==> src/rtl/sub32_unsigned_pkg.sv <==
// Shared constants and types for the 32-bit unsigned subtractor.
package sub32_unsigned_pkg;

   localparam int unsigned SUB_WIDTH = 32;
   localparam int unsigned SLICE_W   = 4;

   typedef logic [SUB_WIDTH-1:0] word_t;

endpackage : sub32_unsigned_pkg

==> src/rtl/sub32_unsigned_sub_borrow_blk4.sv <==
// 4-bit borrow-lookahead subtract slice: diff = a - b - bin, with group propagate/generate.
module sub_borrow_blk4
   import sub32_unsigned_pkg::*;
(
   input  logic [SLICE_W-1:0] i_a,
   input  logic [SLICE_W-1:0] i_b,
   input  logic               i_bin,
   output logic [SLICE_W-1:0] o_diff,
   output logic               o_bout,
   output logic               o_gp,
   output logic               o_gg
);

   logic [SLICE_W-1:0] w_g;
   logic [SLICE_W-1:0] w_p;
   logic [SLICE_W-1:0] w_c;

   // A bit generates a borrow when a=0,b=1; it passes an incoming borrow when a==b.
   assign w_g = ~i_a & i_b;
   assign w_p = ~(i_a ^ i_b);

   assign w_c[0] = i_bin;
   assign w_c[1] = w_g[0] | (w_p[0] & i_bin);
   assign w_c[2] = w_g[1] | (w_p[1] & w_g[0]) | (w_p[1] & w_p[0] & i_bin);
   assign w_c[3] = w_g[2] | (w_p[2] & w_g[1]) | (w_p[2] & w_p[1] & w_g[0])
                 | (w_p[2] & w_p[1] & w_p[0] & i_bin);

   assign o_gg = w_g[3] | (w_p[3] & w_g[2]) | (w_p[3] & w_p[2] & w_g[1])
               | (w_p[3] & w_p[2] & w_p[1] & w_g[0]);
   assign o_gp = &w_p;

   assign o_bout = o_gg | (o_gp & i_bin);
   assign o_diff = i_a ^ i_b ^ w_c;

endmodule : sub_borrow_blk4

==> src/rtl/sub32_unsigned.sv <==
// Unsigned subtractor: combinational A - B with borrow, plus registered copy and sticky borrow.
module sub32_unsigned
   import sub32_unsigned_pkg::*;
#(
   parameter int unsigned WIDTH = SUB_WIDTH
)(
   input  logic             clk,
   input  logic             rst_n,
   input  logic [WIDTH-1:0] A,
   input  logic [WIDTH-1:0] B,
   input  logic             clr_sticky,
   output logic [WIDTH-1:0] result,
   output logic             borrow,
   output logic [WIDTH-1:0] result_q,
   output logic             borrow_q,
   output logic             borrow_sticky
);

   localparam int unsigned NSLICE = WIDTH / SLICE_W;

   logic [WIDTH-1:0] w_diff;
   logic [NSLICE:0]  w_bin;
   logic [NSLICE-1:0] w_gp;
   logic [NSLICE-1:0] w_gg;
   logic             w_borrow_la;

   logic [WIDTH-1:0] r_result_q;
   logic             r_borrow_q;
   logic             r_sticky;

   assign w_bin[0] = 1'b0;

   for (genvar gi = 0; gi < NSLICE; gi++) begin : g_slice
      sub_borrow_blk4 u_blk (
         .i_a    (A[gi*SLICE_W +: SLICE_W]),
         .i_b    (B[gi*SLICE_W +: SLICE_W]),
         .i_bin  (w_bin[gi]),
         .o_diff (w_diff[gi*SLICE_W +: SLICE_W]),
         .o_bout (w_bin[gi+1]),
         .o_gp   (w_gp[gi]),
         .o_gg   (w_gg[gi])
      );
   end

   assign result = w_diff;
   assign borrow = w_bin[NSLICE];

   // Group-level lookahead gives the clocked stage its own borrow, independent of the slice chain.
   always_comb begin
      w_borrow_la = 1'b0;
      for (int k = 0; k < NSLICE; k++) begin
         w_borrow_la = w_gg[k] | (w_gp[k] & w_borrow_la);
      end
   end

   // Output register stage.
   always_ff @(posedge clk or negedge rst_n) begin
      if (!rst_n) begin
         r_result_q <= '0;
         r_borrow_q <= 1'b0;
      end else begin
         r_result_q <= w_diff;
         r_borrow_q <= w_borrow_la;
      end
   end

   // Sticky borrow flag; clear has priority over a new borrow.
   always_ff @(posedge clk or negedge rst_n) begin
      if (!rst_n) begin
         r_sticky <= 1'b0;
      end else if (clr_sticky) begin
         r_sticky <= 1'b0;
      end else if (w_borrow_la) begin
         r_sticky <= 1'b1;
      end else begin
         r_sticky <= r_sticky;
      end
   end

   assign result_q      = r_result_q;
   assign borrow_q      = r_borrow_q;
   assign borrow_sticky = r_sticky;

endmodule : sub32_unsigned

==> config.mk <==
export PLATFORM = ihp-sg13g2
export DESIGN_NAME = sub32_unsigned
export DESIGN_NICKNAME = d
export VERILOG_FILES = /design/src/rtl/sub32_unsigned_pkg.sv /design/src/rtl/sub32_unsigned_sub_borrow_blk4.sv /design/src/rtl/sub32_unsigned.sv
export SDC_FILE = /design/constraint.sdc
export NUM_CORES = 1
export LEC_CHECK = 0
export ABC_CLOCK_PERIOD_IN_PS = 1800
export BUFFER_PORTS_ARGS = -buffer_cell sg13g2_buf_2
export CAP_MARGIN = 20
export CORE_ASPECT_RATIO = 1.2
export CORE_MARGIN = 20
export CORE_UTILIZATION = 45
export CTS_BUF_LIST = sg13g2_buf_4 sg13g2_buf_8
export CTS_CLUSTER_SIZE = 4
export DETAILED_ROUTE_END_ITERATION = 10
export PLACE_DENSITY = 0.81
export RECOVER_POWER = 100
export REMOVE_ABC_BUFFERS = 1
export SLEW_MARGIN = 20
export SYNTH_ARGS = -nofsm -noshare
export SYNTH_HDL_FRONTEND = slang
export SYNTH_SLANG_ARGS = --single-unit
==> constraint.sdc <==
create_clock -name clk -period 1.8 [get_ports clk]
set_input_delay 0.18 -clock clk [delete_from_list [all_inputs] [get_ports clk]]
set_output_delay 0.18 -clock clk [all_outputs]
set_load 0.05 [all_outputs]
==> impl_metrics.json, run 1 <==
{
  "grtUsageTotal": 0.09731,
  "dr.pass1.iters": 4,
  "antenna_left": 0,
  "cts_buffers": 9,
  "cpLargestDelayFamily": "compound AO/OA/AOI/OAI gates",
  "final_cell_mix": "buf_1 (201), buf_2 (75), xnor2_1 (36), inv_1 (34), dfrbpq_1 (34)",
  "violations": "negative setup slack",
  "vias": 3630,
  "power.switching_mw": 1.164,
  "avgViaCountPerCell": 5.517,
  "post-route-util": 0.7974,
  "synth.cell_area_um2": 4647,
  "h-tree-depth": 3,
  "drv_slew": 0,
  "final_common_cell": "buf_1",
  "route.layer.metal2.wl_um": 9374,
  "yosysTopAreaCell": "dfrbpq_1",
  "grt.overflow.total": 0,
  "power_density_nw_per_um2": 403.0,
  "rsz0062_at_grt": "yes",
  "fmax_mhz": 460.6,
  "hold_violations": 0,
  "crit_required_ps": 1620,
  "synth_top_area_frac": 0.3585,
  "design_area_um2": 7778,
  "cts_buffer_depth": 2,
  "wl_metal3_um": 5468,
  "finalSetupViolations": 29,
  "dpl-instance-area_um2": 6653,
  "syn_to_final_growth_pct": 67.40,
  "clock_latency_ps": 230,
  "fin_cells": 658,
  "netlist_top_cells_area": "dfrbpq_1 (36%), xnor2_1 (11%), o21ai_1 (5.7%)",
  "grt_pass1_wl_um": 21620,
  "placed_cells": 580,
  "power_frac_seq": 0.389,
  "ys_types": 26,
  "power.total_mw": 3.135,
  "finalNetCount": 721,
  "fp.dieH_um": 151.3,
  "hold_class": "in -> reg",
  "end_kind": "primary output",
  "dp_hpwl_um": 11440,
  "clk_pin_slew_ps": 40,
  "antenna_found_initial": 0,
  "slew_headroom": 0.8940,
  "start_util": 0.4764,
  "setup.worst_path.start_class": "input port",
  "first_global_vias": 3129,
  "antennaDiodeCount": 0,
  "hold_slack_ps": 70.32,
  "drv_cap": 0,
  "ir_worst_vdd_uv": 4903,
  "clock_skew_ps": 0,
  "crit_top_cell": "a221oi_1",
  "drt_wl_total_um": 16060,
  "p_comb_frac": 0.483,
  "die_w_um": 132.8,
  "cp_slowest_cell": "a221oi_1",
  "clock_power_share": 0.129,
  "cts_tree": "done",
  "top_layer_used": "Metal4",
  "setup_slack_ps": -370.9,
  "ios": 134,
  "status": "complete, but fails checks",
  "yosysWarnings": 1,
  "die_area_um2": 20090,
  "drv_fanout": 0,
  "core_um2": 9754,
  "wl_metal4_um": 1219,
  "worst-path-buf-inv": 3,
  "root_buffer": "buf_4",
  "gp_congestion": 0.5579,
  "tightest_slew_ps": 265.8,
  "cp_max_fo": 3,
  "crit_type": "in -> out",
  "cellLeakagePower_nw": 186.8,
  "tap_cells": 0,
  "rows": 28,
  "finalCritPeriodShare": 1.206,
  "drc_errors": 0,
  "ys_seq_elements": 34,
  "switching_share": 0.3712,
  "io_buffers": 133,
  "path_cells": "buf_8, nand2b_1, a221oi_1, nor3_2, nor2b_1, o21ai_1, buf_1, and3_1, a221oi_1, a221oi_1, nand2b_2, o21ai_1, a22oi_1, buf_8",
  "syn_inst": 337,
  "avgRoutedWirePerCell_um": 24.41,
  "critPathMaxStageDelay_ps": 230,
  "setup_tns_ps": -5558,
  "cts_hold_buf": 0,
  "drtIter0Drc": 281,
  "ys_seq_area_frac": 0.3585,
  "drive_above_1_share": 0.2112,
  "pre_cts_slack_ps": -401.1,
  "syn-mean-instance-area_um2": 13.79,
  "crit_arrival_ps": 1990,
  "fin_crit_ps": 2171,
  "cts_sinks": 34,
  "grt_max_degree": 9,
  "p_int_mw": 1.971
}
Yosys cell counts:
library cell / n
xnor2_1: 36
dfrbpq_1: 34
o21ai_1: 29
inv_1: 28
nand2_1: 27
nand2b_1: 27
nor2_1: 23
nor2b_1: 23
a21oi_1: 20
nand3_1: 15
xor2_1: 14
a221oi_1: 13
nor3_1: 13
a21o_1: 6
and2_1: 5
and3_1: 5
or2_1: 5
a22oi_1: 4
buf_1: 2
nand3b_1: 2
and4_1: 1
nand4_1: 1
nor4_2: 1
or2_2: 1
or3_1: 1
or3_2: 1
final cells by class:
type,instances,area (µm²)
clock buffers,9,130.6
clock inverters,6,32.66
fillers,442,1976
inverters,28,152.4
multi-input cells,273,2899
flip-flops and latches,34,1666
repair buffers,308,2898
power groups by stage:
stage / combinational [mW] / clock (mW) / sequential [mW]
after floorplan: 0.519 / 0 / 1.48
after global placement: 1.21 / 0 / 1.22
after detailed placement: 1.23 / 0 / 1.23
after CTS: 1.41 / 0.401 / 1.22
after global routing: 1.59 / 0.440 / 1.23
final: 1.51 / 0.403 / 1.22
metal layers:
metal   GRT usage  vias to the layer above
Metal1          -                     1810
Metal2     0.2866                     1629
Metal3     0.1156                      191
Metal4   0.008698                        0
Metal5          0                        -
worst reg2reg max path, stage delays in order (launching register included):
cell and delay, ps:
dfrbpq_1 200, or2_1 110, a221oi_1 160, nor3_1 80
what timing repair did:
action,CTS,global route
pin swaps,46,39
setup endpoints to repair,21,29
gates resized for setup,49,36
setup buffers,46,39
cell families after synthesis:
group / after synthesis / synth area share
and+or+nand+nor: 151 / 0.2874
DFF: 34 / 0.3585
xor gates and xnor gates: 50 / 0.1562
AOI/OAI and AO/OA: 72 / 0.1620
buffers and inverters: 30 / 0.03592
flip-flops by register name, indices dropped and copies added, names as in the netlist:
signal,count
borrow_q,1
borrow_sticky,1
result_q,32
worst paths after layout:
path,depth (start not counted),to,slack [ps],from
max in group asynchronous,2,result_q[21],1130,rst_n
worst max-delay path,14,borrow,-370,A[9]
worst min-delay path,2,borrow_sticky,70,clr_sticky
worst max register to register,3,borrow_sticky,1140,borrow_sticky
worst min register to register,2,borrow_sticky,400,borrow_sticky
min in group asynchronous,1,result_q[30],350,rst_n
(Power assumes the default switching activity.)
==> run 2, diff against run 1 <==
Settings changed: ABC_CLOCK_PERIOD_IN_PS 1800 to 2000, CORE_UTILIZATION 45 to 50, PLACE_DENSITY 0.81 to 0.85.
Clock period 1.8 ns to 2 ns, I/O delays scaled along.
==> impl_metrics.json, run 2 (same netlist as run 1, synthesis figures left out) <==
{
  "fmax_mhz": 455.6,
  "path_cells": "buf_16, nand2b_1, a221oi_1, nor3_2, nor2b_1, o21ai_1, nand3_1, buf_2, o21ai_1, a21o_2, a221oi_1, nor2_1, and4_2, buf_8",
  "largest_reg_flops": 32,
  "dp_hpwl_um": 10970,
  "crit_required_ps": 1800,
  "antenna_found_initial": 0,
  "syn_to_final_growth_pct": 52.83,
  "die_area_um2": 18640,
  "cts_sinks": 34,
  "violations": "negative setup slack",
  "final_common_cell": "buf_1",
  "cellLeakagePower_nw": 173.2,
  "grt_max_degree": 9,
  "ios": 134,
  "vias": 3264,
  "crit_end": "result[21]",
  "rsz0062_at_grt": "yes",
  "r2r_cells": 3,
  "ir_worst_vdd_uv": 3570,
  "dr.pass1.iters": 5,
  "h-tree-depth": 3,
  "post-route-util": 0.7921,
  "tightest_slew_ps": 246.6,
  "placed_cells": 530,
  "drc_errors": 0,
  "tap_cells": 0,
  "critPathMaxStageDelay_ps": 240,
  "rr_startpoint": "borrow_sticky",
  "crit_arrival_ps": 2000,
  "hold_slack_ps": 102.6,
  "final_cell_mix": "buf_1 (121), buf_2 (81), xnor2_1 (36), inv_1 (34), dfrbpq_1 (34)",
  "fin_crit_ps": 2195,
  "gp_congestion": 0.5508,
  "die_w_um": 128,
  "drtIter0Drc": 364,
  "drv_slew": 0,
  "drt_wl_total_um": 14090,
  "avgRoutedWirePerCell_um": 24.42,
  "root_buffer": "buf_4",
  "clock_skew_ps": 0,
  "fp.dieH_um": 145.6,
  "first_global_vias": 2854,
  "startpoint": "A[9]",
  "power_density_nw_per_um2": 376.7,
  "start_util": 0.5183,
  "cp_slowest_cell": "a221oi_1",
  "io_buffers": 133,
  "hold_violations": 0,
  "antennaDiodeCount": 0,
  "avgViaCountPerCell": 5.657,
  "cts_buffers": 9,
  "finalNetCount": 640,
  "fin_cells": 577,
  "finalCritPeriodShare": 1.098,
  "grt_pass1_wl_um": 19650,
  "clock_latency_ps": 220,
  "setup_slack_ps": -195.1,
  "drv_fanout": 0,
  "r2r_end": "borrow_sticky",
  "clk_pin_slew_ps": 40,
  "hold_class": "in -> reg",
  "r2r_slack_ps": 1350,
  "drv_cap": 0,
  "status": "complete, but fails checks",
  "end_kind": "primary output",
  "cts_tree": "done",
  "crit_type": "in -> out",
  "setup.worst_path.start_class": "input port",
  "antenna_left": 0,
  "drive_above_1_share": 0.2426,
  "cts_buffer_depth": 2,
  "rows": 27,
  "slew_headroom": 0.9017,
  "grtUsageTotal": 0.09535,
  "finalSetupViolations": 11,
  "core_um2": 8965,
  "cp_max_fo": 6,
  "grt.overflow.total": 0
}
-- run 2: where the power goes --
group          internal (mW)  switching, mW
Sequential              1.07         0.0206
Combinational          0.441          0.790
Clock                  0.174          0.175
-- run 2: final cells by class --
type,instances,area (µm²)
clock buffer,9,130.6
clock inverter,6,32.66
fill,404,1863
inverter,28,152.4
multi-input combinational,273,2910
sequential,34,1666
timing repair buffer,227,2210
-- run 2: what timing repair did --
action	CTS	global route
setup buffers	20	27
endpoints found under the setup margin	12	21
pin swaps	36	43
hold buffers	0	0
gates resized for setup	30	42
-- run 2: stage by stage --
step / setup TNS, ps / worst slack, ps / power (mW) / instance area (µm²)
global route: -3433 / -338.2 / 2.790 / 7102
detailed placement: -1332 / -235.3 / 2.185 / 6296
global placement: -616.6 / -154.6 / 2.159 / 6296
CTS: -368.5 / -79.11 / 2.610 / 6813
floorplan: -1257 / -212.5 / 1.800 / 4632
finish: -1161 / -195.1 / 2.675 / 7102
-- run 2: worst min-delay path by stage --
| stage | slack (ps) | endpoint | cells after the start | startpoint |
|---|---|---|---|---|
| 2_1_floorplan | 260 | borrow_sticky | 1 | clr_sticky |
| 3_3_place_gp | 330 | borrow_sticky | 2 | clr_sticky |
| 6_report | 100 | borrow_sticky | 2 | clr_sticky |
| 5_1_grt | 80 | borrow_sticky | 2 | clr_sticky |
| 3_5_place_dp | 330 | borrow_sticky | 2 | clr_sticky |
| 4_1_cts | 90 | borrow_sticky | 2 | clr_sticky |
-- run 2: layer usage --
| metal | wire length [µm] | vias to the layer above | track usage |
|---|---|---|---|
| Metal4 | 783 | 2 | 0 |
| Metal2 | 8378 | 1466 | 0.2833 |
| Metal5 | 7 | - | 0 |
| Metal1 | - | 1649 | - |
| Metal3 | 4922 | 147 | 0.1160 |
-- run 2: critical path, delay by kind of cell --
kind            cells  cell delay [ps]
compound gates      5              770
buf+inv             3              280
simple gates        6              750
==> run 3, diff against run 2 <==
Settings changed: ABC_CLOCK_PERIOD_IN_PS 2000 to 2800, BUFFER_PORTS_ARGS -buffer_cell sg13g2_buf_2 to not set, CORE_UTILIZATION 50 to 70, DONT_BUFFER_PORTS set to 1, PLACE_DENSITY 0.85 to 0.91, SLEW_MARGIN 20 to not set.
Clock period 2 ns to 2.8 ns, I/O delays scaled along.
==> impl_metrics.json, run 3 (same netlist as run 1, synthesis figures left out) <==
{
  "setup_slack_ps": 264.1,
  "setup_tns_ps": 0,
  "hold_path_depth": 1,
  "cts_tree": "done",
  "gp_congestion": 0.5673,
  "grt_pass1_wl_um": 14230,
  "crit_type": "in -> out",
  "fp.dieH_um": 129.3,
  "r2r_end": "borrow_sticky",
  "die_w_um": 114.4,
  "power_density_nw_per_um2": 329.8,
  "die_area_um2": 14780,
  "hold_violations": 0,
  "setup.worst_path.start_class": "input port",
  "critPathMaxStageDelay_ps": 270,
  "avgViaCountPerCell": 6.362,
  "final_cell_mix": "xnor2_1 (36), inv_1 (34), dfrbpq_1 (34), o21ai_1 (29)",
  "end_kind": "primary output",
  "drv_slew": 0,
  "finalCritPeriodShare": 0.9057,
  "final_common_cell": "xnor2_1",
  "fmax_mhz": 394.3,
  "finalNetCount": 417,
  "path_cells": "nor2b_1, or2_1, or3_1, nor4_2, or3_2, nand3_1, o21ai_1, a21oi_1, a221oi_1, nor2_1, xnor2_1, buf_1",
  "clk_pin_slew_ps": 50,
  "core_um2": 6147,
  "drc_errors": 0,
  "antenna_left": 0,
  "vias": 2252,
  "finalSetupViolations": 0,
  "drtIter0Drc": 100,
  "grt_max_degree": 35,
  "cts_setup_buffers": 0,
  "pre_cts_slack_ps": 289.3,
  "dr.pass1.iters": 4,
  "dp_hpwl_um": 8500,
  "cts_hold_buf": 0,
  "ios": 134,
  "cts_buffers": 9,
  "io_buffers": 0,
  "drv_fanout": 0,
  "cts_buffer_depth": 2,
  "grt.overflow.total": 0,
  "largest_reg_flops": 32,
  "tap_cells": 0,
  "antenna_found_initial": 0,
  "rsz0062_at_grt": "no",
  "antennaDiodeCount": 0,
  "h-tree-depth": 3,
  "start_util": 0.7559,
  "min_to": "borrow_sticky",
  "post_cts_resized": 0,
  "rr_startpoint": "borrow_sticky",
  "rows": 22,
  "r2r_slack_ps": 2010,
  "crit_required_ps": 2520,
  "root_buffer": "buf_4",
  "first_global_vias": 2084,
  "status": "completed",
  "tightest_slew_ps": 517.4,
  "cts_sinks": 34,
  "drv_cap": 0,
  "syn_to_final_growth_pct": 3.827,
  "cp_max_fo": 4,
  "ir_worst_vdd_uv": 4480,
  "hold_class": "in -> reg",
  "drt_wl_total_um": 9905,
  "dpl-instance-area_um2": 4661,
  "clock_latency_ps": 230,
  "cp_slowest_cell": "a221oi_1",
  "fin_crit_ps": 2536,
  "grtUsageTotal": 0.09114,
  "cellLeakagePower_nw": 111.9,
  "avgRoutedWirePerCell_um": 27.98,
  "clock_skew_ps": 0,
  "design_area_um2": 4824,
  "crit_arrival_ps": 2260,
  "drive_above_1_share": 0.03390,
  "r2r_cells": 3,
  "slew_headroom": 0.7936,
  "min_from": "clr_sticky"
}
-- run 3: worst max-delay path by stage --
| stage | from | end | slack (ps) | depth (start not counted) |
|---|---|---|---|---|
| final | B[6] | result[31] | 260 | 12 |
| after global routing | B[0] | borrow | 90 | 12 |
| after CTS | B[6] | result[31] | 290 | 12 |
| after detailed placement | B[6] | result[31] | 290 | 12 |
| after global placement | B[6] | borrow | 380 | 12 |
| after floorplan | B[6] | borrow | 490 | 11 |
-- run 3: cell type report --
cell class                 instances  area, µm²
timing repair buffer               4      29.03
clock inverter                     6      32.66
clock buffer                       9      130.6
fill                             268       1323
sequential                        34       1666
multi-input combinational        273       2814
inverter                          28      152.4
-- run 3: metrics by stage --
| step | cells | hold WS [ps] | util | power (mW) |
|---|---|---|---|---|
| after global placement | 339 | 345.0 | 0.7583 | 1.344 |
| after floorplan | 335 | 338.7 | - | 1.285 |
| after CTS | 354 | 101.5 | 0.7848 | 1.602 |
| after global routing | 354 | 90.69 | 0.7848 | 1.647 |
| after detailed placement | 339 | 346.1 | 0.7583 | 1.353 |
| final | 354 | 104.9 | 0.7848 | 1.591 |
-- run 3: metal layers --
metal	vias to the layer above	track usage	wire, µm
Metal1	1198	-	-
Metal2	992	0.2385	5340
Metal3	62	0.1329	4188
Metal4	0	0.006928	375
Metal5	-	0	0
-- run 3: worst max-delay path: cells and delay by family --
| family | cells | cell delay [ps] |
|---|---|---|
| XOR/XNOR | 1 | 120 |
| AO/OA/AOI/OAI | 3 | 560 |
| AND/OR/NAND/NOR | 7 | 1080 |
| buffers and inverters | 1 | 240 |
-- run 3: report_power, final --
part,internal (mW),total [mW],switching [mW]
registers,0.771,0.959,0.188
clock network,0.124,0.251,0.127
logic,0.0986,0.381,0.282
total,0.994,1.59,0.597
